$ cat src/rtl/bcd_subtractor_seq_pkg.sv
// rtl/bcd_subtractor_seq_pkg.sv - shared constants, state encoding and index-width helper
package bcd_subtractor_seq_pkg;

  localparam int         DIGIT_W  = 4;
  localparam logic [3:0] BCD_NINE = 4'd9;
  localparam logic [3:0] BCD_SIX  = 4'd6;

  typedef enum logic [1:0] {
    S_IDLE = 2'd0,
    S_SUB  = 2'd1,
    S_NEG  = 2'd2,
    S_DONE = 2'd3
  } state_e;

  // clog2 with a floor of one bit so a single-digit build still has an index register
  function automatic int idx_width(input int digits);
    int w;
    w = 1;
    while ((1 << w) < digits) w++;
    return w;
  endfunction

endpackage

$ cat src/rtl/bcd_digit_add.sv
// rtl/bcd_digit_add.sv - combinational single-digit BCD adder with +6 correction
module bcd_digit_add
  import bcd_subtractor_seq_pkg::*;
(
  input  logic [3:0] x,
  input  logic [3:0] y,
  input  logic       cin,
  output logic [3:0] s,
  output logic       cout
);

  logic [4:0] bin_sum;

  always_comb begin
    bin_sum = {1'b0, x} + {1'b0, y} + {4'b0000, cin};
    cout    = (bin_sum > 5'd9);
    s       = cout ? (bin_sum[3:0] + BCD_SIX) : bin_sum[3:0];
  end

endmodule

$ cat src/rtl/bcd_subtractor_seq.sv
// rtl/bcd_subtractor_seq.sv - digit-serial packed-BCD subtractor returning |a-b| and a sign flag
module bcd_subtractor_seq
  import bcd_subtractor_seq_pkg::*;
#(
  parameter int DIGITS = 4
) (
  input  logic                    clk,
  input  logic                    rst_n,
  input  logic                    start,
  input  logic [DIGIT_W*DIGITS-1:0] a,
  input  logic [DIGIT_W*DIGITS-1:0] b,
  output logic                    busy,
  output logic                    done,
  output logic [DIGIT_W*DIGITS-1:0] diff,
  output logic                    neg,
  output logic                    invalid
);

  localparam int W  = DIGIT_W * DIGITS;
  localparam int IW = idx_width(DIGITS);
  localparam logic [IW-1:0] LAST_IDX = IW'(DIGITS - 1);

  state_e          state_q;
  logic [W-1:0]    a_q, b_q, diff_q;
  logic [IW-1:0]   idx_q;
  logic            carry_q, neg_q, invalid_q, done_q, busy_q;

  logic [3:0]      a_dig, b_dig, r_dig;
  logic [3:0]      x_d, y_d, sum_d;
  logic            cout_d;
  logic            in_bad;

  always_comb begin
    in_bad = 1'b0;
    for (int i = 0; i < DIGITS; i++) begin
      if (a[i*DIGIT_W +: DIGIT_W] > BCD_NINE || b[i*DIGIT_W +: DIGIT_W] > BCD_NINE)
        in_bad = 1'b1;
    end
  end

  // One adder serves both passes: SUB adds a_i + (9-b_i), NEG adds 0 + (9-r_i)
  always_comb begin
    a_dig = a_q[idx_q*DIGIT_W +: DIGIT_W];
    b_dig = b_q[idx_q*DIGIT_W +: DIGIT_W];
    r_dig = diff_q[idx_q*DIGIT_W +: DIGIT_W];
    x_d   = (state_q == S_SUB) ? a_dig : 4'd0;
    y_d   = BCD_NINE - ((state_q == S_SUB) ? b_dig : r_dig);
  end

  bcd_digit_add u_digit_add (
    .x    (x_d),
    .y    (y_d),
    .cin  (carry_q),
    .s    (sum_d),
    .cout (cout_d)
  );

  always_ff @(posedge clk or negedge rst_n) begin
    if (!rst_n) begin
      state_q   <= S_IDLE;
      a_q       <= '0;
      b_q       <= '0;
      diff_q    <= '0;
      idx_q     <= '0;
      carry_q   <= 1'b0;
      neg_q     <= 1'b0;
      invalid_q <= 1'b0;
      done_q    <= 1'b0;
      busy_q    <= 1'b0;
    end else begin
      case (state_q)
        S_IDLE: begin
          if (start) begin
            a_q     <= a;
            b_q     <= b;
            busy_q  <= 1'b1;
            neg_q   <= 1'b0;
            idx_q   <= '0;
            carry_q <= 1'b1;
            if (in_bad) begin
              invalid_q <= 1'b1;
              diff_q    <= '0;
              state_q   <= S_DONE;
            end else begin
              invalid_q <= 1'b0;
              state_q   <= S_SUB;
            end
          end
        end
        S_SUB: begin
          diff_q[idx_q*DIGIT_W +: DIGIT_W] <= sum_d;
          carry_q <= cout_d;
          if (idx_q == LAST_IDX) begin
            idx_q <= '0;
            if (cout_d) begin
              state_q <= S_DONE;
            end else begin
              // No final carry: intermediate is the ten's complement of the magnitude
              neg_q   <= 1'b1;
              carry_q <= 1'b1;
              state_q <= S_NEG;
            end
          end else begin
            idx_q <= idx_q + 1'b1;
          end
        end
        S_NEG: begin
          diff_q[idx_q*DIGIT_W +: DIGIT_W] <= sum_d;
          carry_q <= cout_d;
          if (idx_q == LAST_IDX) begin
            idx_q   <= '0;
            state_q <= S_DONE;
          end else begin
            idx_q <= idx_q + 1'b1;
          end
        end
        S_DONE: begin
          if (!done_q) begin
            done_q <= 1'b1;
          end else begin
            done_q  <= 1'b0;
            busy_q  <= 1'b0;
            state_q <= S_IDLE;
          end
        end
        default: state_q <= S_IDLE;
      endcase
    end
  end

  assign busy    = busy_q;
  assign done    = done_q;
  assign diff    = diff_q;
  assign neg     = neg_q;
  assign invalid = invalid_q;

endmodule

$ cat config.mk
export PLATFORM = ihp-sg13g2
export DESIGN_NAME = bcd_subtractor_seq
export DESIGN_NICKNAME = d
export VERILOG_FILES = /design/src/rtl/bcd_subtractor_seq_pkg.sv /design/src/rtl/bcd_digit_add.sv /design/src/rtl/bcd_subtractor_seq.sv
export SDC_FILE = /design/constraint.sdc
export NUM_CORES = 1
export LEC_CHECK = 0
export ABC_AREA = 1
export BUFFER_PORTS_ARGS = -buffer_cell sg13g2_buf_2
export CORE_MARGIN = 30
export CORE_UTILIZATION = 55
export CTS_CLUSTER_DIAMETER = 150
export DETAILED_ROUTE_END_ITERATION = 10
export PLACE_DENSITY = 0.84
export SYNTH_ARGS = -nofsm -noshare
export SYNTH_HDL_FRONTEND = slang
export SYNTH_SLANG_ARGS = --single-unit
$ cat constraint.sdc
create_clock -name clk -period 4.3 [get_ports clk]
set_input_delay 0 -clock clk [delete_from_list [all_inputs] [get_ports clk]]
set_output_delay 0 -clock clk [all_outputs]
set_load 0.05 [all_outputs]
Yosys cells after proc, flatten, opt, wreduce, memory -nomap -nowiden
Index checks and enable logic that the tools add are counted.
{ "totals": {"reg_bits": 57, "input_bits": 35} }
{ "classes": {"n_addsub": 6, "magnitude_cmp": 9, "eq_ne": 10, "n_shift": 5, "mux": 32, "n_reduce_logical": 17} }
{ "ops": {"columns": ["cell", "n"], "rows": [
  ["variable part select 16 x 5 -> 4 bit", 3],
  ["negator 4 -> 34 bit", 1],
  ["variable shift 4 x 34 -> 16 bit (first input constant)", 1],
  ["variable part select 4 x 34 -> 16 bit", 1],
  ["> comparator 4 bit (second input constant)", 8],
  ["two-way mux 16 bit", 2],
  ["case mux 16 bit (2 select lines)", 1],
  ["bitwise mux 16 bit", 1],
  ["two-way mux 2 bit", 7],
  ["two-way mux 1 bit", 13],
  ["two-way mux 4 bit", 3],
  ["inequality test 2 bit (second input constant)", 5],
  ["case mux 2 bit (4 select lines)", 1],
  ["AND reduction 4 bit", 2],
  ["equality test 2 bit (second input constant)", 3],
  ["AND reduction 2 bit", 3],
  ["AND reduction 3 bit", 2],
  ["nonzero test 2 bit", 3],
  ["adder 4 x 4 -> 5 bit", 1],
  ["adder 5 x 1 -> 5 bit", 1],
  ["> comparator 5 x 4 -> 1 bit (second input constant)", 1],
  ["adder 4 x 3 -> 4 bit (second input constant)", 1],
  ["logical OR 1 bit", 4],
  ["case mux 1 bit (2 select lines)", 2],
  ["9 further kinds", 9]
]} }

Logic depth before layout (Yosys ltp)
Gate-level depths: netlist of run 1.
{ "depth": {"ltp_word": 10, "ltp_mapped": 23, "ltp_nobuf": 22} }

By module
A second synthesis of run 1 with hierarchy kept.
{ "hier_totals": {"cells_unflattened": 329, "area_unflattened_um2": 5433.4} }
{ "modules_own_cells": {"columns": ["mod", "instances", "cells_each", "area_per_inst_um2", "seq_area_each_um2"], "rows": [
  ["bcd_subtractor_seq", 1, 292, 5074.2, 2792.4],
  ["bcd_digit_add", 1, 37, 359.3, 0.0]
]} }

Worst setup path after synthesis of run 1
Ideal clock, no wire load.
{ "synth_path": {"path_kind": "reg2reg", "start": "register idx_q[1]", "end": "register diff_q[10], in the netlist diff[10]", "arrival_ns": 1.425, "path_slack_ns": 2.755, "stages_incl_launch_ff": 21, "synth_period_minus_slack_ns": 1.545, "cell_sequence": "dfrbpq_1 -> buf_16 -> nand2_2 -> nor2_1 -> a21oi_1 -> nand3_1 -> nand2_2 -> nand2b_1 -> nand2_2 -> xnor2_1 -> nand2_2 -> nand2_2 -> nand2b_2 -> nand2_2 -> inv_2 -> nand2_2 -> nand2_2 -> nand2_2 -> nand2_2 -> nand2_1 -> nand2_1"} }
{ "synth_via": {"elab_chain_cells": 10} }
{ "synth_lines": {"columns": ["element", "line", "rtl"], "rows": [
  ["from (decl)", "bcd_subtractor_seq.sv:25", "logic [IW-1:0] idx_q;"],
  ["from (signal assigned)", "bcd_subtractor_seq.sv:104", "idx_q <= idx_q + 1'b1;"],
  ["from (signal assigned)", "bcd_subtractor_seq.sv:114", "idx_q <= idx_q + 1'b1;"],
  ["variable part select 16 x 5 -> 4 bit, on equally long branches", "bcd_subtractor_seq.sv:45, bcd_subtractor_seq.sv:44", null],
  ["two-way mux 4 bit", "bcd_subtractor_seq.sv:47", "y_d = BCD_NINE - ((state_q == S_SUB) ? b_dig : r_dig);"],
  ["subtractor 4 bit", "bcd_subtractor_seq.sv:47", null],
  ["adder 4 x 4 -> 5 bit", "bcd_digit_add.sv:15", "bin_sum = {1'b0, x} + {1'b0, y} + {4'b0000, cin};"],
  ["adder 5 x 1 -> 5 bit", "bcd_digit_add.sv:15", null],
  ["adder 4 x 3 -> 4 bit / > comparator 5 x 4 -> 1 bit (equally long branches)", "bcd_digit_add.sv:17, bcd_digit_add.sv:16", null],
  ["two-way mux 4 bit", "bcd_digit_add.sv:17", "s = cout ? (bin_sum[3:0] + BCD_SIX) : bin_sum[3:0];"],
  ["variable part select 4 x 34 -> 16 bit", "bcd_subtractor_seq.sv:91, bcd_subtractor_seq.sv:108", null],
  ["bitwise mux 16 bit *", "bcd_subtractor_seq.sv:91, bcd_subtractor_seq.sv:108", null],
  ["case mux 16 bit (2 select lines) *", "bcd_subtractor_seq.sv:71", "case (state_q)"],
  ["to (signal, indexed assignment)", "bcd_subtractor_seq.sv:91", "diff_q[idx_q*DIGIT_W +: DIGIT_W] <= sum_d;"],
  ["to (signal, indexed assignment)", "bcd_subtractor_seq.sv:108", "diff_q[idx_q*DIGIT_W +: DIGIT_W] <= sum_d;"],
  ["to (decl)", "bcd_subtractor_seq.sv:24", "logic [W-1:0] a_q, b_q, diff_q;"]
]} }
Mark *: on every way between the ends. The rest lies on a longest branch, timed or not.
A chain may end at the register's enable or synchronous reset.

Final worst setup path of run 1
{ "layout_path": {"start": "register idx_q[0]", "end": "register diff_q[1], in the netlist diff[1]"} }
Same word-level chain as after synthesis.

==> results of run 1 <==
-- per-layer routing --
metal   vias up  GRT usage (%)  wire [um]
Metal5        -              0         50
Metal4        5          0.172        532
Metal3       94           10.2       5020
Metal2     1263           16.8       6690
Metal1     1537              -          -
-- worst paths after layout --
| kind | endpoint | start | slack, ns |
|---|---|---|---|
| worst max register to register | diff[1]$_DFFE_PN0P_ | idx_q[0]$_DFFE_PN0P_ | 2.25 |
| min in group asynchronous | a_q[15]$_DFFE_PN0P_ | rst_n | 0.23 |
| max in group asynchronous | a_q[10]$_DFFE_PN0P_ | rst_n | 3.38 |
| worst min-delay path | a_q[4]$_DFFE_PN0P_ | a[4] | 0.21 |
| worst min register to register | done$_DFFE_PN0P_ | done$_DFFE_PN0P_ | 0.29 |
| worst max-delay path | diff[1]$_DFFE_PN0P_ | idx_q[0]$_DFFE_PN0P_ | 2.25 |
-- stage by stage --
stage / util, % / instances / instance area [um2] / worst slack [ns]
after detailed placement: 62.4 / 459 / 6240 / 2.28
after floorplan: - / 392 / 5720 / 2.76
after global routing: 72.2 / 517 / 7220 / 2.03
after global placement: 62.4 / 459 / 6240 / 2.33
final: 72.2 / 517 / 7220 / 2.25
after CTS: 72.2 / 517 / 7220 / 2.26
-- state kept, by name, indices dropped and copies added, names as in the netlist, 2 cells and up --
signal and flops:
state_q 2, idx_q 2, diff 16, a_q 16, b_q 16
-- cells in the mapped netlist --
cell	count	area, um2
a21o_1	3	38.1
a21oi_1	22	200
a21oi_2	2	29.0
a22oi_1	14	152
buf_1	6	43.5
buf_16	1	45.4
buf_8	2	47.2
dfrbpq_1	57	2790
inv_1	53	288
inv_2	5	36.3
inv_4	3	32.7
mux2_1	12	218
nand2_1	80	581
nand2_2	19	207
nand2b_1	7	63.5
nand2b_2	1	14.5
nand3_1	14	127
nand4_1	1	10.9
nor2_1	35	254
nor2_2	8	87.1
nor2b_1	9	81.6
nor2b_2	1	12.7
nor3_1	4	36.3
o21ai_1	28	254
xnor2_1	5	72.6
-- cell type report --
type | instances | area share, %
clock inverters | 7 | 0.528
inverters | 61 | 4.95
multi-input cells | 265 | 33.8
flip-flops and latches | 57 | 38.7
clock buffers | 17 | 5.43
repair buffers | 110 | 16.7
-- critical path, cell delays in order, from the launching register on --
cell      delay, ns
dfrbpq_1       0.19
buf_1          0.15
nor2_2         0.21
buf_1          0.19
a21oi_1        0.10
nand3_1        0.09
nand2_2        0.08
nand2b_1       0.12
nand2_2        0.05
xnor2_1        0.11
nand2_2        0.10
nand2_2        0.04
nand2b_2       0.07
nand2_2        0.05
nor2_2         0.04
nor2_2         0.09
nand2_1        0.08
nand2_2        0.06
nand2_1        0.05
o21ai_1        0.05
-- timing repair --
item,in CTS,in global routing
gates resized for setup,0,0
hold endpoints to repair,38,0
hold buffers,34,0
-- kinds of logic after synthesis --
family,Yosys count
and+or+nand+nor,179
DFF,57
AOI/OAI and AO/OA,69
buffers and inverters,70
xor gates and xnor gates,5
muxes,12
==> flow_summary.toml, run 1 <==
[sta]
worst-slew-pin-transition_ns = 0.300
slew_viol_final = 0
setup_tns_ns = 0
fmax_ghz = 0.487
slew-limit-headroom_pct = 88.0
drv_fanout = 1
setup_viol = 0
grt_setup_unrepaired = "false"
period_needed_ns = 2.05
fin_hold_ws_ns = 0.211
timing_hold_violations_final = 0
fin_skew_ns = 0.00410
period_share_pct = 47.8

[floorplanning]
initial_core_util_pct = 57.2
die-area_mm2 = 0.0263
die_h_um = 162
core_region_area_mm2 = 0.0100
dieWidth_um = 162
tapCellCount = 0
io_pins = 55
num_rows = 26

[hold_path]
hold_path_class = "in -> reg"
min_path_cells = 4

[critical_path]
cp_max_fo = 7
crit_arrival_ns = 2.25
end_kind = "flip-flop"
start_kind = "flip-flop"
reg2reg_depth = 19
path_class = "reg -> reg"
required_ns = 4.50

[logic_synthesis]
ys_types = 25
synthXorXnorAreaFrac_pct = 1.27
avgSynthCellArea_um2 = 14.6
synth_compound_area_share_pct = 11.8
muxShareOfSynthArea_pct = 3.80
syn_inst = 392
syn_area_mm2 = 0.00572
ys_seq_area_share_pct = 48.8
ys_ff_latch = 57
yosys.area_share.simple_pct = 25.8
yosys_warnings = 1
synth_nets = 427
synth_comb_area_leader = "simple AND/OR/NAND/NOR gates"

[routing]
routed_via_density = 5.61
route.detailed.drc = 0
vias = 2899
totalWireLength_um = 12300
first_pass_iters = 4
post_drt_wl_per_cell_um = 23.8
ant_nets = 0
drt_iter0_markers = 148

[clocking]
cts.sinks = 57
cts_tree = "done"
post-cts-setup-buffers = 0
path_clk_slew_ns = 0.03
htree_levels = 4
cts_buffers = 17
root_buffer = "buf_4"
clk_latency_ns = 0.33
clock_path_buffers = 2

[placement]
portBuffers = 54
place_hpwl_um = 9430
gp_congestion = 0.531

[global_routing]
grt_first_pass_wirelength_um = 19200
grt_pass1_vias = 2913
grt_use_total_pct = 6.61
grt_max_degree = 17
overflow = 0
antenna_found_initial = 0

[cells_and_area]
n_fill_cell = 476
register_area_mm2 = 0.00279
multi_input_area_mm2 = 0.00244
layout_commonest_cell = "nand2_1"
mostFrequentLayoutCells = "nand2_1, inv_1, dfrbpq_1"
finalNetCount = 547
area_delta_synth_final_pct = 26.2
drive_above_1_share_pct = 21.3
num_antenna_cells = 0

[status]
status = "finished, violations left"
failed_checks = "max-fanout violations"

[run]
drv_cap = 0
Power of run 1 is left out: the tool's default activity adds up to more than one toggle a clock period on the data nets, which glitch-free logic cannot reach.
==> run 2, diff against run 1 <==
--- a/config.mk
+++ b/config.mk
@@ -5,13 +5,13 @@
 export SDC_FILE = /design/constraint.sdc
 export NUM_CORES = 1
 export LEC_CHECK = 0
-export ABC_AREA = 1
+export ABC_AREA = 0
 export BUFFER_PORTS_ARGS = -buffer_cell sg13g2_buf_2
 export CORE_MARGIN = 30
-export CORE_UTILIZATION = 55
+export CORE_UTILIZATION = 52
 export CTS_CLUSTER_DIAMETER = 150
 export DETAILED_ROUTE_END_ITERATION = 10
-export PLACE_DENSITY = 0.84
+export PLACE_DENSITY = 0.83
 export SYNTH_ARGS = -nofsm -noshare
 export SYNTH_HDL_FRONTEND = slang
 export SYNTH_SLANG_ARGS = --single-unit
==> constraint.sdc (replaced) <==
create_clock -name clk -period 1.85 [get_ports clk]
set_input_delay 0 -clock clk [delete_from_list [all_inputs] [get_ports clk]]
set_output_delay 0 -clock clk [all_outputs]
set_load 0.05 [all_outputs]
==> run 2 against run 1 <==
Net effect: the flow finishes with violations (max-fanout violations, negative setup slack); first-iteration DRC count grew 95%; wire length up 20%; sequential share of layout area down 3.7 points.
==> flow_summary.toml, run 2 <==
[hold_path]
worstHoldStart = "a[8]"
min_path_cells = 3
hold_path_class = "in -> reg"

[sta]
layout_setup_ws_ns = -0.0897
period_needed_ns = 1.94
grt_setup_unrepaired = "true"
setup_tns_ns = -0.634
fmax_ghz = 0.516
period_share_pct = 105
drv_fanout = 1
timing_hold_violations_final = 0
worst-slew-pin-transition_ns = 0.335
slew-limit-headroom_pct = 86.6
slew_viol_final = 0
setup_viol = 11
fin_skew_ns = 0.00628

[routing]
drt_iter0_markers = 288
first_pass_iters = 5
post_drt_wl_per_cell_um = 30.2
route.detailed.drc = 0
vias = 3214
totalWireLength_um = 14800
routed_via_density = 6.55
ant_nets = 0

[cells_and_area]
multi_input_area_mm2 = 0.00297
drive_above_1_share_pct = 20.8
mostFrequentLayoutCells = "buf_2, buf_1, dfrbpq_1"
register_area_mm2 = 0.00280
area_delta_synth_final_pct = 34.7
finalNetCount = 521
design_area_mm2 = 0.00800
layout_commonest_cell = "buf_2"
num_antenna_cells = 0
n_fill_cell = 465
utilization_pct = 70.9

[logic_synthesis]
syn_inst = 310
synthFlopType = "dfrbpq_1"
ys_ff_latch = 57
ys_seq_area_share_pct = 47.0
ys_types = 31
yosysTopAreaCellShare_pct = 47.0
synthTopCellsByCount = "dfrbpq_1, mux2_1, o21ai_1, nand2_1, nor2_1"
avgSynthCellArea_um2 = 19.2
synth_nets = 345
synth_area_leaders = "dfrbpq_1, mux2_1, mux4_1"
yosys.cell_count.top_type = "dfrbpq_1"
syn_area_mm2 = 0.00594
yosys_warnings = 1
post-synth-top-area-cell = "dfrbpq_1"

[clocking]
cts.sinks = 57
clk_latency_ns = 0.33
htree_levels = 4
cts_buffers = 17
clock_path_buffers = 2
path_clk_slew_ns = 0.03
cts_tree = "done"
root_buffer = "buf_4"

[global_routing]
antenna_found_initial = 0
grt_max_degree = 17
grt_use_total_pct = 6.99
grt_pass1_vias = 3063
overflow = 0
grt_first_pass_wirelength_um = 21700

[status]
failed_checks = "max-fanout violations, negative setup slack"
status = "finished, violations left"

[critical_path]
reg2reg_slack_ns = -0.09
reg2reg_depth = 12
start_kind = "flip-flop"
cp_max_fo = 5
worstSetupEndpoint = "diff[2]$_DFFE_PN0P_"
setup.worst_path.start = "idx_q[1]$_DFFE_PN0P_"
r2r_start = "idx_q[1]$_DFFE_PN0P_"
path_class = "reg -> reg"
required_ns = 2.06
end_kind = "flip-flop"
crit_arrival_ns = 2.15
r2r_end = "diff[2]$_DFFE_PN0P_"

[floorplanning]
die_h_um = 167
dieWidth_um = 167
num_rows = 28
initial_core_util_pct = 52.6
die-area_mm2 = 0.0278
io_pins = 55
tapCellCount = 0
core_region_area_mm2 = 0.0113

[placement]
dp_worst_setup_slack_ns = -0.0967
gp_congestion = 0.498
portBuffers = 54
place_hpwl_um = 10100
postPlaceCellArea_mm2 = 0.00678

[run]
drv_cap = 0
## run 2: cell count changes in the layout (fill, tap and decap cells not counted), sizes merged, moves of 8 or more
| cell | delta |
|---|---|
| buf | +62 |
| mux4 | +9 |
| inv | -52 |
| a22oi | -12 |
| a221oi | +8 |
| mux2 | +40 |
| nand2 | -72 |
| nor2 | -26 |
| a21oi | -12 |
## run 2: area by class of cell
class,instances,area share [%]
clock buffers,17,4.90
flip-flops and latches,57,35.0
repair buffers,172,21.8
multi-input cells,229,37.2
clock inverters,7,0.477
inverters,9,0.658
## run 2: per-layer routing
| layer | wire [um] | up-vias | global-route usage (%) |
|---|---|---|---|
| Metal5 | 1 | - | 0 |
| Metal4 | 1500 | 2 | 0.603 |
| Metal3 | 5330 | 204 | 9.03 |
| Metal2 | 7980 | 1470 | 19.6 |
| Metal1 | - | 1538 | - |
## run 2: cell families (layout without fill, tap and decap cells)
kind of cell	Yosys count	count (layout)	share of synthesized area (%)
simple gates	98	98	14.5
mux	61	61	21.7
flops	57	57	47.0
compound gates	56	56	9.53
buf+inv	24	205	3.82
xor+xnor	14	14	3.42
## run 2: stage by stage
| step | hold slack [ns] | instances |
|---|---|---|
| 2_1_floorplan | 0.0970 | 310 |
| 3_3_place_gp | 0.188 | 415 |
| 3_5_place_dp | 0.192 | 415 |
| 4_1_cts | 0.209 | 482 |
| 5_1_grt | 0.205 | 491 |
| 6_report | 0.227 | 491 |
## run 2: worst min-delay path by stage
stage | endpoint | slack, ns
final | a_q[8]$_DFFE_PN0P_ | 0.23
after global routing | a_q[7]$_DFFE_PN0P_ | 0.21
after CTS | a_q[0]$_DFFE_PN0P_ | 0.21
after detailed placement | a_q[4]$_DFFE_PN0P_ | 0.19
after global placement | a_q[12]$_DFFE_PN0P_ | 0.19
after floorplan | a_q[0]$_DFFE_PN0P_ | 0.1
## run 2: critical path, cell delays in order (launching register included)
cell      delay (ns)
dfrbpq_2        0.23
buf_8           0.10
mux4_1          0.26
nor2b_2         0.10
buf_2           0.11
a221oi_1        0.05
or3_1           0.18
a21o_1          0.15
buf_1           0.11
nand2b_1        0.11
a221oi_1        0.15
o21ai_1         0.15
mux2_1          0.15
## run 2: repair_timing
item / 4_1_cts / 5_1_grt
pin swaps: 10 / 26
hold endpoints to repair: 39 / 0
setup endpoints to repair: 14 / 15
setup buffers: 10 / 9
resized for setup: 6 / 15
hold buffers: 34 / 0
Power of run 2 is left out for the same reason.
==> run 3, diff against run 2 <==
--- a/config.mk
+++ b/config.mk
@@ -6,12 +6,12 @@
 export NUM_CORES = 1
 export LEC_CHECK = 0
 export ABC_AREA = 0
-export BUFFER_PORTS_ARGS = -buffer_cell sg13g2_buf_2
 export CORE_MARGIN = 30
-export CORE_UTILIZATION = 52
+export CORE_UTILIZATION = 55
 export CTS_CLUSTER_DIAMETER = 150
 export DETAILED_ROUTE_END_ITERATION = 10
-export PLACE_DENSITY = 0.83
+export DONT_BUFFER_PORTS = 1
+export PLACE_DENSITY = 0.81
 export SYNTH_ARGS = -nofsm -noshare
 export SYNTH_HDL_FRONTEND = slang
 export SYNTH_SLANG_ARGS = --single-unit
==> run 3 against run 2 <==
Net effect: the flow still finishes with violations (max-fanout violations, negative setup slack); non-clock buffer count fell by 41; hold slack got worse by 0.18 ns; wire length fell by 0.31%; sequential share of layout area rose by 1.9 points; critical path type unchanged; critical endpoint is now neg$_DFFE_PN0P_.
==> flow_summary.toml, run 3 (synthesized netlist as in run 2, its figures left out) <==
[sta]
fmax_ghz = 0.493
fin_skew_ns = 0.0128
layout_setup_ws_ns = -0.177
period_needed_ns = 2.03
worst-slew-pin-transition_ns = 0.423
drv_fanout = 1
setup_tns_ns = -2.24
period_share_pct = 110
slew_viol_final = 0
slew-limit-headroom_pct = 83.1
timing_hold_violations_final = 0
grt_setup_unrepaired = "true"
setup_viol = 15

[clocking]
clk_latency_ns = 0.34
htree_levels = 4
cts.sinks = 57
path_clk_slew_ns = 0.03
cts_tree = "done"
root_buffer = "buf_4"
cts_buffers = 17
clock_path_buffers = 2

[floorplanning]
io_pins = 55
dieWidth_um = 164
die_h_um = 164
num_rows = 27
die-area_mm2 = 0.0269
core_region_area_mm2 = 0.0105
initial_core_util_pct = 56.4
tapCellCount = 0

[routing]
post_drt_wl_per_cell_um = 32.8
vias = 3032
route.detailed.drc = 0
first_pass_iters = 5
totalWireLength_um = 14800
drt_iter0_markers = 257
ant_nets = 0
routed_via_density = 6.74

[global_routing]
overflow = 0
grt_max_degree = 58
grt_use_total_pct = 7.34
antenna_found_initial = 0
grt_first_pass_wirelength_um = 21200
grt_pass1_vias = 2899

[status]
status = "finished, violations left"
failed_checks = "max-fanout violations, negative setup slack"

[run]
drv_cap = 0

[critical_path]
crit_arrival_ns = 2.23
cp_max_fo = 6
required_ns = 2.06
end_kind = "flip-flop"
start_kind = "flip-flop"
reg2reg_depth = 13
path_class = "reg -> reg"

[cells_and_area]
multi_input_area_mm2 = 0.00296
n_fill_cell = 435
layout_commonest_cell = "buf_1"
mostFrequentLayoutCells = "buf_1, dfrbpq_1, mux2_1"
drive_above_1_share_pct = 10.0
finalNetCount = 480
area_delta_synth_final_pct = 27.7
num_antenna_cells = 0
utilization_pct = 72.0
register_area_mm2 = 0.00279

[hold_path]
min_path_cells = 6
hold_path_class = "in -> reg"

[placement]
gp_congestion = 0.501
place_hpwl_um = 9570
portBuffers = 0
-- run 3: changes by cell type in the layout (fill, tap and decap cells not counted), moves of 2 or more --
cell     previous run  this run
buf_4               1         3
a21oi_1            12        10
buf_2              68        14
buf_1              66        78
a21oi_2             0         2
-- run 3: path summary, 6_finish.rpt --
check | slack, ns | from | endpoint
min in group asynchronous | 0.33 | rst_n | idx_q[1]$_DFFE_PN0P_
setup reg to reg | -0.18 | idx_q[1]$_DFFE_PN0P_ | neg$_DFFE_PN0P_
setup / recovery | -0.18 | idx_q[1]$_DFFE_PN0P_ | neg$_DFFE_PN0P_
hold reg to reg | 0.32 | a_q[14]$_DFFE_PN0P_ | a_q[14]$_DFFE_PN0P_
hold / removal | 0.05 | a[3] | state_q[1]$_DFFE_PN0P_
max in group asynchronous | 0.94 | rst_n | b_q[15]$_DFFE_PN0P_
-- run 3: routing by layer --
layer | global-route usage (%) | wire, um | up-vias
Metal2 | 20.0 | 7980 | 1416
Metal3 | 9.90 | 5560 | 163
Metal4 | 0.711 | 1230 | 0
Metal1 | - | - | 1453
Metal5 | 0 | 0 | -
-- run 3: timing repair --
item / in CTS / in global routing
setup buffers: 9 / 10
endpoints found under the hold margin: 95 / 0
hold buffers: 34 / 0
pin swaps: 11 / 12
setup endpoints to repair: 15 / 15
resized for setup: 3 / 9
-- run 3: stage by stage --
| step | area [um2] | setup WS (ns) | hold slack [ns] | instances |
|---|---|---|---|---|
| finish | 7580 | -0.177 | 0.0457 | 450 |
| global route | 7580 | -0.241 | 0.0615 | 450 |
| CTS | 7400 | -0.0797 | 0.0325 | 431 |
| detailed placement | 6320 | -0.208 | 0.127 | 364 |
| global placement | 6320 | -0.0681 | 0.130 | 364 |
| floorplan | 5940 | 0.0110 | 0.0970 | 310 |
-- run 3: critical path, cell delays in order (launching register included) --
cell	delay, ns
dfrbpq_2	0.22
buf_8	0.10
mux2_1	0.19
mux4_1	0.26
nor2_2	0.09
xnor2_1	0.17
buf_1	0.13
xnor2_1	0.09
buf_2	0.13
nor2_1	0.05
a221oi_1	0.13
nand3_1	0.15
buf_4	0.12
a21oi_2	0.06
-- run 3: final cells by class --
| class | instances | area share [%] |
|---|---|---|
| inverter | 9 | 0.670 |
| clock buffer | 17 | 5.17 |
| multi-input combinational | 229 | 39.0 |
| timing repair buffer | 131 | 17.8 |
| sequential | 57 | 36.9 |
| clock inverter | 7 | 0.503 |
Power of run 3 is left out for the same reason.
